==> config.mk <==
export PLATFORM = asap7
export DESIGN_NAME = load_store_unit_flat
export DESIGN_NICKNAME = d
export VERILOG_FILES = /design/src/rtl/load_store_unit_if.sv /design/src/rtl/load_store_unit.sv /design/src/flat_wrapper.sv
export SDC_FILE = /design/constraint.sdc
export NUM_CORES = 1
export LEC_CHECK = 0
export ABC_AREA = 1
export BUFFER_PORTS_ARGS = -buffer_cell BUFx4_ASAP7_75t_R
export CAP_MARGIN = 20
export CORE_UTILIZATION = 46
export CORNER = TC
export CTS_CLUSTER_SIZE = 10
export DETAILED_ROUTE_END_ITERATION = 8
export HOLD_SLACK_MARGIN = 3.0
export PLACE_DENSITY = 0.81
export SLEW_MARGIN = 15
export SYNTH_ARGS = -nofsm -noshare
export SYNTH_HDL_FRONTEND = slang
export SYNTH_SLANG_ARGS = --single-unit
==> constraint.sdc <==
# times in ps, capacitances in fF
create_clock -name clk -period 280 [get_ports clk]
set_input_delay 56 -clock clk [delete_from_list [all_inputs] [get_ports clk]]
set_output_delay 56 -clock clk [all_outputs]
set_load 0.5 [all_outputs]
==> src/rtl/load_store_unit_if.sv <==
// Request/response and data-memory signals between the MEM stage, the
// load/store unit and the word-organised data memory.
interface load_store_unit_if #(
  parameter int address_bits = 12,
  parameter int data_width   = 32
);
  logic                    req_valid;
  logic                    req_write;
  logic [2:0]              req_funct3;
  logic [address_bits-1:0] req_addr;
  logic [data_width-1:0]   req_wdata;
  logic                    stall;
  logic                    done;
  logic [data_width-1:0]   rdata;
  logic                    fault;
  logic                    mem_write;
  logic [address_bits-1:0] mem_address;
  logic [data_width-1:0]   mem_write_data;
  logic [data_width-1:0]   mem_read_data;

  modport master (
    input  req_valid, req_write, req_funct3, req_addr, req_wdata, mem_read_data,
    output stall, done, rdata, fault, mem_write, mem_address, mem_write_data
  );

  modport slave (
    output req_valid, req_write, req_funct3, req_addr, req_wdata, mem_read_data,
    input  stall, done, rdata, fault, mem_write, mem_address, mem_write_data
  );
endinterface

==> src/rtl/load_store_unit.sv <==
// MEM-stage load/store unit: byte/half/word loads with extension, word stores
// direct, sub-word stores as read-modify-write against a synchronous-read memory.
module load_store_unit #(
  parameter int address_bits = 12,
  parameter int data_width   = 32
) (
  input logic               clk,
  input logic               rst_n,
  load_store_unit_if.master bus
);

  typedef enum logic [1:0] {IDLE, LOAD_WAIT, RMW_MERGE} state_t;

  state_t     state;
  logic [1:0] offset;
  logic [2:0] f3;
  logic       legal_load, legal_store, misaligned, bad_req, is_sw;

  function automatic logic [data_width-1:0] format_load(
    input logic [data_width-1:0] word,
    input logic [1:0]            off,
    input logic [2:0]            funct3
  );
    logic signed [7:0]  lane_b;
    logic signed [15:0] lane_h;
    lane_b = word[8*off +: 8];
    lane_h = off[1] ? word[31:16] : word[15:0];
    case (funct3)
      3'b000:  format_load = data_width'(lane_b);
      3'b001:  format_load = data_width'(lane_h);
      3'b100:  format_load = data_width'($unsigned(lane_b));
      3'b101:  format_load = data_width'($unsigned(lane_h));
      default: format_load = word;
    endcase
  endfunction

  function automatic logic [data_width-1:0] merge_store(
    input logic [data_width-1:0] word,
    input logic [1:0]            off,
    input logic [2:0]            funct3,
    input logic [data_width-1:0] wdata
  );
    logic [data_width-1:0] merged;
    merged = word;
    if (funct3[0] == 1'b0)
      merged[8*off +: 8] = wdata[7:0];
    else if (off[1])
      merged[31:16] = wdata[15:0];
    else
      merged[15:0] = wdata[15:0];
    merge_store = merged;
  endfunction

  always_comb begin
    f3          = bus.req_funct3;
    offset      = bus.req_addr[1:0];
    legal_load  = f3 inside {3'b000, 3'b001, 3'b010, 3'b100, 3'b101};
    legal_store = f3 inside {3'b000, 3'b001, 3'b010};
    misaligned  = ((f3[1:0] == 2'b01) && offset[0]) ||
                  ((f3[1:0] == 2'b10) && (offset != 2'b00));
    bad_req     = misaligned || (bus.req_write ? !legal_store : !legal_load);
    is_sw       = bus.req_write && (f3 == 3'b010);
  end

  // State register; only IDLE can start an access, every other state returns
  always_ff @(posedge clk or negedge rst_n) begin
    if (!rst_n) begin
      state <= IDLE;
    end else begin
      case (state)
        IDLE: begin
          if (bus.req_valid && !bad_req && !is_sw)
            state <= bus.req_write ? RMW_MERGE : LOAD_WAIT;
        end
        default: state <= IDLE;
      endcase
    end
  end

  assign bus.mem_address = bus.req_addr;

  // Outputs follow state and request; a dropped req_valid mid-access is a flush
  always_comb begin
    bus.mem_write      = 1'b0;
    bus.mem_write_data = '0;
    bus.done           = 1'b0;
    bus.fault          = 1'b0;
    bus.stall          = 1'b0;
    bus.rdata          = '0;
    case (state)
      IDLE: begin
        if (bus.req_valid) begin
          if (bad_req) begin
            bus.done  = 1'b1;
            bus.fault = 1'b1;
          end else if (is_sw) begin
            bus.mem_write      = 1'b1;
            bus.mem_write_data = bus.req_wdata;
            bus.done           = 1'b1;
          end else begin
            bus.stall = 1'b1;
          end
        end
      end
      LOAD_WAIT: begin
        if (bus.req_valid) begin
          bus.done  = 1'b1;
          bus.rdata = format_load(bus.mem_read_data, offset, f3);
        end
      end
      RMW_MERGE: begin
        if (bus.req_valid) begin
          bus.done           = 1'b1;
          bus.mem_write      = 1'b1;
          bus.mem_write_data = merge_store(bus.mem_read_data, offset, f3, bus.req_wdata);
        end
      end
      default: ;
    endcase
  end

endmodule

==> src/flat_wrapper.sv <==
// flat-port wrapper written by rule: the top's interface ports become plain ports
module load_store_unit_flat 
#(
  parameter int address_bits = 12,
  parameter int data_width   = 32
)
  (clk, rst_n, bus_req_valid, bus_req_write, bus_req_funct3, bus_req_addr, bus_req_wdata, bus_mem_read_data, bus_stall, bus_done, bus_rdata, bus_fault, bus_mem_write, bus_mem_address, bus_mem_write_data);
  load_store_unit_if #(.address_bits(address_bits), .data_width(data_width)) bus_i ();
  input logic clk;
  input logic rst_n;
  input wire logic [$bits(bus_i.req_valid)-1:0] bus_req_valid;
  input wire logic [$bits(bus_i.req_write)-1:0] bus_req_write;
  input wire logic [$bits(bus_i.req_funct3)-1:0] bus_req_funct3;
  input wire logic [$bits(bus_i.req_addr)-1:0] bus_req_addr;
  input wire logic [$bits(bus_i.req_wdata)-1:0] bus_req_wdata;
  input wire logic [$bits(bus_i.mem_read_data)-1:0] bus_mem_read_data;
  output wire logic [$bits(bus_i.stall)-1:0] bus_stall;
  output wire logic [$bits(bus_i.done)-1:0] bus_done;
  output wire logic [$bits(bus_i.rdata)-1:0] bus_rdata;
  output wire logic [$bits(bus_i.fault)-1:0] bus_fault;
  output wire logic [$bits(bus_i.mem_write)-1:0] bus_mem_write;
  output wire logic [$bits(bus_i.mem_address)-1:0] bus_mem_address;
  output wire logic [$bits(bus_i.mem_write_data)-1:0] bus_mem_write_data;
  assign bus_i.req_valid = bus_req_valid;
  assign bus_i.req_write = bus_req_write;
  assign bus_i.req_funct3 = bus_req_funct3;
  assign bus_i.req_addr = bus_req_addr;
  assign bus_i.req_wdata = bus_req_wdata;
  assign bus_i.mem_read_data = bus_mem_read_data;
  assign bus_stall = bus_i.stall;
  assign bus_done = bus_i.done;
  assign bus_rdata = bus_i.rdata;
  assign bus_fault = bus_i.fault;
  assign bus_mem_write = bus_i.mem_write;
  assign bus_mem_address = bus_i.mem_address;
  assign bus_mem_write_data = bus_i.mem_write_data;
  load_store_unit #(.address_bits(address_bits), .data_width(data_width)) u_core (.clk(clk), .rst_n(rst_n), .bus(bus_i));
endmodule
==> impl_metrics.toml, run 1 <==
[cells_and_area]
drive_gt1_frac = 0.440
top_regs = "u_core.state x2"
post-route-cell-area_um2 = 70.1
area_growth_pct = 48.7
fillers = 493
antenna_cells = 0
regMostFlops = "u_core.state"
final_cells = 742
largest_reg_flops = 2
final_nets = 753

[sta]
hold_violations = 0
slew_violations = 0
fmax_mhz = 3210
clock-skew-final_ps = 1.07
min_period_ps = 311
min_period_over_period = 1.11
max_slew_margin = 0.803
rsz0062_at_grt = "true"
setup_viol = 65
layout_setup_ws_ps = -31.1
worst-slew-pin-transition_ps = 63.0
timing.setup.tns_ps = -1449

[drt]
drtAntennaViolNets = 0
wire_per_inst_um = 1.98
wl_mm = 1.47
drt_iter0_markers = 63
route.detailed.drc = 0
dr_total_vias = 4981
vias_per_cell = 6.71
dr.pass1.iters = 4

[power_and_ir_drop]
p_per_area_nw_per_um2 = 3160
leakagePower_nw = 76.5
vdd_ir_drop_max_mv = 0.971
total_power_mw = 0.222

[critical_path]
path_depth = 8
critPathKind = "reg -> out"
worstReg2RegEnd = "u_core.state[1]"
critPathArrivalTime_ps = 255
setup.worst_path.end = "bus_mem_write_data[25]"
crit_buf_inv = 5
worst-r2r-cell-count = 5
worstPathMaxFanout = 15
cp.required_ps = 224
r2r_slack_ps = 109
cp_cell_sequence = "BUFx3 > INVx2 > AND3x1 > BUFx6f > BUFx12f > OAI21x1 > OAI21x1 > BUFx4f"
crit_start = "u_core.state[1]"
worst_setup_path_end_kind = "output pin"
startpoint_type = "register"
slowest_delay_ps = 57
path_common_cell = "OAI21x1"
critPathTopFamily = "buffers and inverters"
rr_startpoint = "u_core.state[0]"
crit_path_top_delay_cell = "DFFASRHQNx1"

[clock_network]
cts_root_buf = "BUFx2"
h-tree-depth = 1
clk_path_buf_depth = 2
cts.sinks = 2
clock_latency_ps = 33
cts_buffers = 3
clkTransAtPathRegs_ps = 8
cts_tree = "done"

[logic_synthesis]
async_flop_share = 1.00
ys_top_cells_by_count = "NAND2x1, AOI21x1, OAI21x1, INVx1, AO21x1"
synth_top_cells_by_area = "AOI21x1, OAI21x1, NAND2x1, AO21x1, INVx1"
synth_area_leader_cell = "AOI21x1"
yosys.area.top_type_share = 0.191
synthesis.instances = 489
ys_ff_latch = 2
ys_seq_area_frac = 0.0161
yosysWarnings = 1
synthMostInstantiatedCell = "NAND2x1"
avgSynthCellArea_um2 = 0.0964
synthDistinctLibCells = 28
synth_area_um2 = 47.1
synth_ff_type = "DFFASRHQNx1"

[placed_design]
postPlaceCellArea_um2 = 66.7
dp_cells = 727
io_buffers = 142
post-dp-hpwl_mm = 1.22
gp_congestion = 0.584
post-place-ws_ps = -32.4

[floorplan]
core.rowCount = 37
dieArea_um2 = 147
core-area_um2 = 100
fp.dieH_um = 12.1
start_util = 0.470
io_pins = 163
die_x_um = 12.1

[run_status]
status = "complete, but fails checks"
violations = "negative setup slack"

[global_route]
grt_start_max_net_pins = 24
grt.total_usage = 0.120
grt_pass1_vias = 4897
overflow = 0
grt_pass1_wl_mm = 2.34

[flow_run]
cap_violations = 0

[worst_hold_path]
hold_class = "in -> async"
layout make-up:
class                      instances  area (µm²)  share of cell area
tap                               74        2.16              0.0308
timing repair buffer             223        24.6               0.350
multi-input combinational        372        39.2               0.560
sequential                         2       0.758              0.0108
inverter                          66        3.05              0.0435
tie                                2      0.0875             0.00125
clock buffer                       3       0.219             0.00312
power by group:
part	internal (mW)	switching [mW]	total, mW
clock network	0.0107	0.00490	0.0156
registers	0.00553	0.000162	0.00569
logic	0.0946	0.106	0.200
worst min path at each step:
stage,end,from,slack [ps],cells past startpoint
finish,u_core.state[0],rst_n,18,1
global route,u_core.state[1],rst_n,17,1
CTS,u_core.state[0],rst_n,18,1
detailed placement,u_core.state[0],rst_n,53,1
global placement,u_core.state[0],rst_n,53,1
floorplan,u_core.state[0],rst_n,35,0
repair_timing:
action,in CTS,in global routing
setup endpoints to repair,66,66
pin swaps,19,7
setup buffers,6,2
hold buffers,0,0
gates resized for setup,75,3
cloned,5,0
per-layer routing:
metal  routed length, µm  GRT usage
M7                     0          0
M4                   169     0.0288
M5                    94     0.0442
M2                   458      0.251
M3                   748      0.256
M6                     0   0.000427
logic make-up after synthesis:
logic type             share of synthesized area
AO/OA/AOI/OAI                              0.523
AND/OR/NAND/NOR                            0.302
buffers and inverters                      0.158
flip-flops                                0.0161
other                                   0.000928
cell usage in the layout (no fill, tap or decap):
cell type / synthesis / layout
OA22x2: 1 / 1
BUFx6f: 3 / 30
NAND3x1: 2 / 2
NAND2x2: 5 / 7
AO22x1: 5 / 5
AND2x4: 0 / 2
AOI21x1: 77 / 77
DFFASRHQNx1: 2 / 2
BUFx12f: 3 / 4
NAND2x1: 85 / 83
INVx4: 0 / 1
AND2x2: 27 / 25
OR3x1: 2 / 2
AND3x2: 0 / 1
AND3x1: 4 / 3
BUFx3: 10 / 47
BUFx2: 30 / 3
AOI22x1: 1 / 1
NOR2x2: 2 / 4
BUFx4: 1 / 106
NOR3x1: 3 / 3
TIEHIx1: 1 / 2
BUFx4f: 0 / 36
NOR2x1: 24 / 22
INVx1: 63 / 57
AOI211x1: 4 / 4
OAI21x1: 71 / 71
INVx2: 3 / 8
OA21x2: 19 / 19
AO21x1: 35 / 35
OAI22x1: 5 / 5
per-stage QoR:
stage | hold WS, ps | utilization
4_1_cts | 17.7 | 0.696
6_report | 17.5 | 0.698
5_1_grt | 17.0 | 0.698
2_1_floorplan | 34.8 | -
3_3_place_gp | 53.3 | 0.665
3_5_place_dp | 53.5 | 0.665
Power figures use the tool's default switching activity.
==> inputs of run 2 (changes only) <==
--- a/config.mk
+++ b/config.mk
@@ -10,6 +10,7 @@
 export CAP_MARGIN = 20
 export CORE_UTILIZATION = 46
 export CORNER = TC
+export CTS_BUF_LIST = BUFx4_ASAP7_75t_R
 export CTS_CLUSTER_SIZE = 10
 export DETAILED_ROUTE_END_ITERATION = 8
 export HOLD_SLACK_MARGIN = 3.0
==> run 2 against run 1 <==
  * The run still ends with negative setup slack unresolved
  * Fmax decreased by 3.2%
  * Total power increased by 3.7%
  * Cell count unchanged
  * Core utilization about the same
  * Clock skew decreased by 0.57 ps
  * Non-clock buffer count unchanged
  * Hold slack got worse by 10 ps
  * Global-route usage about the same
  * Flip-flop and latch count unchanged
  * Wire length increased by 0.82%
  * Clock-buffer cell count unchanged
  * Critical path depth increased by 1
==> impl_metrics.toml, run 2 (synthesis results as in run 1) <==
[run_status]
status = "complete, but fails checks"
violations = "negative setup slack"

[cells_and_area]
largest_reg_flops = 2
area_growth_pct = 48.7
multiInputGateArea_um2 = 39.1
regMostFlops = "u_core.state"
regArea_um2 = 0.758
layout_commonest_cell = "BUFx4"
final_nets = 753
fillers = 488
top_regs = "u_core.state x2"
drive_gt1_frac = 0.437
final_cell_mix = "BUFx4, NAND2x1, AOI21x1, OAI21x1, INVx1"
post-route-cell-area_um2 = 70.1
final_cells = 742
post-route-util = 0.698
antenna_cells = 0

[power_and_ir_drop]
leakagePower_nw = 76.6
p_per_area_nw_per_um2 = 3280
vdd_ir_drop_max_mv = 0.969

[sta]
fin_hold_ws_ps = 7.31
rsz0062_at_grt = "true"
min_period_over_period = 1.15
min_period_ps = 321
setup_viol = 65
clock-skew-final_ps = 0.507
max_slew_margin = 0.805
fmax_mhz = 3110
worst-slew-pin-transition_ps = 62.5
slew_violations = 0
timing.setup.tns_ps = -2093
hold_violations = 0
layout_setup_ws_ps = -41.2

[critical_path]
worst-r2r-cell-count = 4
crit_start = "u_core.state[1]"
worstReg2RegEnd = "u_core.state[0]"
r2r_slack_ps = 127
critPathArrivalTime_ps = 265
critPathKind = "reg -> out"
worstPathMaxFanout = 8
cp.required_ps = 224
startpoint_type = "register"
rr_startpoint = "u_core.state[0]"
worst_setup_path_end_kind = "output pin"

[global_route]
grt_pass1_wl_mm = 2.33
grt_pass1_vias = 4893
overflow = 0
grt.total_usage = 0.120
grt_start_max_net_pins = 24

[floorplan]
die_x_um = 12.1
start_util = 0.470
core-area_um2 = 100
fp.dieH_um = 12.1
dieArea_um2 = 147
io_pins = 163
core.rowCount = 37

[drt]
wire_per_inst_um = 2.00
dr.pass1.iters = 4
dr_total_vias = 5033
drt_iter0_markers = 78
wl_mm = 1.48
drtAntennaViolNets = 0
route.detailed.drc = 0
vias_per_cell = 6.78

[clock_network]
clock_latency_ps = 43
clk_path_buf_depth = 2
cts_tree = "done"
cts.sinks = 2
cts_root_buf = "BUFx4"
cts_buffers = 3
clkTransAtPathRegs_ps = 9
h-tree-depth = 1

[placed_design]
io_buffers = 142
postPlaceCellArea_um2 = 66.7
dp_cells = 727
post-dp-hpwl_mm = 1.22
gp_congestion = 0.584

[flow_run]
cap_violations = 0

[worst_hold_path]
hold_class = "in -> async"
run 2: what timing repair did:
item	CTS	global route
hold buffers	0	0
gates cloned	5	0
pin swaps	17	12
gates resized for setup	67	11
setup buffers	5	4
setup endpoints to repair	66	67
run 2: through the flow:
stage	worst slack, ps	power [mW]
2_1_floorplan	8.53	0.125
3_3_place_gp	-27.5	0.194
3_5_place_dp	-32.4	0.196
4_1_cts	-41.8	0.226
5_1_grt	-46.6	0.238
6_report	-41.2	0.230
run 2: worst max path at each step:
stage	slack (ps)	to	cells after the start
floorplan	9	bus_mem_write_data[22]	7
global placement	-27	bus_rdata[24]	9
detailed placement	-32	bus_rdata[30]	9
CTS	-42	bus_mem_write_data[16]	9
global route	-47	bus_mem_write_data[16]	9
finish	-41	bus_mem_write_data[16]	9
run 2: worst max-delay path, cell delays in order (launching register included):
cell         delay (ps)
DFFASRHQNx1          57
BUFx3                25
INVx2                 7
AND3x1               25
BUFx6f               23
BUFx6f               21
OA21x2               22
NAND2x1              10
OAI21x1               9
BUFx4f               19
run 2: layer usage:
metal | vias to the layer above | part of all wire | GRT usage | wire [µm]
M7 | - | 0 | 0 | 0
M6 | 0 | 0 | 0.000427 | 0
M5 | 2 | 0.067 | 0.0442 | 99
M4 | 117 | 0.12 | 0.0271 | 171
M3 | 393 | 0.51 | 0.257 | 750
M2 | 2568 | 0.31 | 0.250 | 461
M1 | 1953 | - | - | -
run 2: cell type report:
| type | count | share of cell area |
|---|---|---|
| clock buffer | 3 | 0.00437 |
| multi-input combinational | 372 | 0.558 |
| inverter | 66 | 0.0439 |
| timing repair buffer | 223 | 0.351 |
| tie | 2 | 0.00125 |
| tap | 74 | 0.0308 |
| sequential | 2 | 0.0108 |
run 2: where the power goes:
group / internal, mW / switching [mW] / leakage, nW
Sequential: 0.00551 / 0.000162 / 0.293
Combinational: 0.0948 / 0.106 / 75.9
Clock: 0.0189 / 0.00475 / 0.358
Total: 0.119 / 0.111 / 76.6
==> inputs of run 3 (changes only) <==
--- a/config.mk
+++ b/config.mk
@@ -8,13 +8,14 @@
 export ABC_AREA = 1
 export BUFFER_PORTS_ARGS = -buffer_cell BUFx4_ASAP7_75t_R
 export CAP_MARGIN = 20
+export CORE_MARGIN = 1
 export CORE_UTILIZATION = 46
 export CORNER = TC
 export CTS_BUF_LIST = BUFx4_ASAP7_75t_R
 export CTS_CLUSTER_SIZE = 10
 export DETAILED_ROUTE_END_ITERATION = 8
 export HOLD_SLACK_MARGIN = 3.0
-export PLACE_DENSITY = 0.81
+export PLACE_DENSITY_LB_ADDON = 0.1
 export SLEW_MARGIN = 15
 export SYNTH_ARGS = -nofsm -noshare
 export SYNTH_HDL_FRONTEND = slang
==> run 3 against run 2 <==
  * The run still ends with negative setup slack unresolved
  * Sequential power rose by 2%
  * Global-route usage fell by 0.50 points
  * Clock skew barely moved
  * First-iteration DRC count fell by 17%
  * Critical path type unchanged
  * Largest cell class unchanged
==> impl_metrics.toml, run 3 (synthesis results as in run 1) <==
[cells_and_area]
final_cell_mix = "BUFx4, NAND2x1, AOI21x1, OAI21x1, INVx1"
fillers = 595
layout_commonest_cell = "BUFx4"
antenna_cells = 0
drive_gt1_frac = 0.428
post-route-util = 0.696
final_nets = 746
largest_reg_flops = 2
regMostFlops = "u_core.state"
area_growth_pct = 48.3
top_regs = "u_core.state x2"

[floorplan]
start_util = 0.470
io_pins = 163
dieArea_um2 = 147
fp.dieH_um = 12.1
die_x_um = 12.1
core-area_um2 = 100
core.rowCount = 37

[clock_network]
cts_hold_buf = 0
cts_buffers = 3
clk_path_buf_depth = 2
h-tree-depth = 1
clkTransAtPathRegs_ps = 9
cts.sinks = 2
clock_latency_ps = 43
cts_root_buf = "BUFx4"
cts_tree = "done"

[global_route]
globalRoute.busiestLayer = "M2"
grt_pass1_wl_mm = 2.28
grt_start_max_net_pins = 24
gr-usage-m4 = 0.0379
m2_usage = 0.258
m3_usage = 0.228
grt.total_usage = 0.115
grt_pass1_vias = 4908
overflow = 0

[placed_design]
post-dp-hpwl_mm = 1.21
gp_congestion = 0.581
io_buffers = 142
post-place-ws_ps = -22.7

[worst_hold_path]
hold_class = "in -> async"

[run_status]
status = "complete, but fails checks"
violations = "negative setup slack"

[critical_path]
cp.required_ps = 224
critPathArrivalTime_ps = 260
worst_setup_path_end_kind = "output pin"
startpoint_type = "register"
rr_startpoint = "u_core.state[1]"
r2r_slack_ps = 117
worst-r2r-cell-count = 4
worstReg2RegEnd = "u_core.state[0]"
critPathKind = "reg -> out"
worstPathMaxFanout = 8

[power_and_ir_drop]
swShare = 0.477
clkPwrFrac = 0.102
seqPwrFrac = 0.026
total_power_mw = 0.227
p_comb_frac = 0.873
p_switching_mw = 0.108
leakagePower_nw = 76.5
vdd_ir_drop_max_mv = 1.04
intPower_mw = 0.119
p_per_area_nw_per_um2 = 3250

[sta]
slew_violations = 0
worst-slew-pin-transition_ps = 66.2
clock-skew-final_ps = 0.481
min_period_ps = 316
fin_hold_ws_ps = 7.87
layout_setup_ws_ps = -35.6
setup_viol = 65
max_slew_margin = 0.793
min_period_over_period = 1.13
fmax_mhz = 3170
rsz0062_at_grt = "true"
hold_violations = 0

[drt]
route.detailed.drc = 0
wire_per_inst_um = 1.92
dr.pass1.iters = 4
drtAntennaViolNets = 0
drt_iter0_markers = 65
dr_total_vias = 4884
vias_per_cell = 6.64
wl_mm = 1.41

[flow_run]
cap_violations = 0
[run 3: cell types whose count changed in the layout (fill, tap and decap cells not counted), sizes merged]
cell | previous run | this run
BUF | 226 | 219
[run 3: worst max path at each step]
stage                                from                endpoint  slack (ps)  cells past startpoint
after floorplan           bus_req_addr[1]  bus_mem_write_data[22]           9                      7
after global placement    bus_req_addr[1]  bus_mem_write_data[23]         -21                      8
after detailed placement  bus_req_addr[1]  bus_mem_write_data[23]         -23                      8
after CTS                 u_core.state[0]  bus_mem_write_data[31]         -38                      7
after global routing      u_core.state[0]  bus_mem_write_data[21]         -44                      8
final                     u_core.state[0]  bus_mem_write_data[21]         -36                      8
[run 3: critical path, stage by stage (launching register included)]
cell	delay [ps]
DFFASRHQNx1	61
BUFx3	23
AND3x1	27
BUFx6f	24
BUFx6f	20
OA21x2	22
NAND2x1	10
OAI21x1	9
BUFx4f	18
[run 3: layout make-up]
class                   count  area (µm²)  share of cell area
multi-input cells         372        39.2               0.561
repair buffers            216        24.3               0.348
inverters                  66        3.05              0.0436
well taps                  74        2.16              0.0309
flip-flops and latches      2       0.758              0.0108
clock buffers               3       0.306             0.00438
tie cells                   2      0.0875             0.00125
[run 3: layer usage]
metal / wire length [µm] / vias up
M1: - / 1939
M2: 486 / 2525
M3: 673 / 322
M4: 170 / 92
M5: 77 / 6
M6: 1 / 0
M7: 0 / -
[run 3: timing repair]
action	CTS	global route
gates cloned	1	1
endpoints found under the setup margin	66	66
setup buffers	3	3
resized for setup	51	21
pin swaps	5	18
[run 3: metrics by stage]
stage	instances	area, µm²	setup TNS (ps)
6_report	735	69.9	-1982
5_1_grt	735	69.9	-2502
2_1_floorplan	490	47.2	0
3_3_place_gp	725	66.9	-887
4_1_cts	732	68.7	-1859
3_5_place_dp	725	66.9	-1017
[run 3: power by group through the flow]
| stage | combinational (mW) | clock (mW) | sequential, mW |
|---|---|---|---|
| 2_1_floorplan | 0.119 | 0 | 0.00595 |
| 3_3_place_gp | 0.189 | 0 | 0.00591 |
| 3_5_place_dp | 0.191 | 0 | 0.00593 |
| 4_1_cts | 0.194 | 0.0230 | 0.00580 |
| 5_1_grt | 0.206 | 0.0243 | 0.00583 |
| 6_report | 0.198 | 0.0231 | 0.00579 |
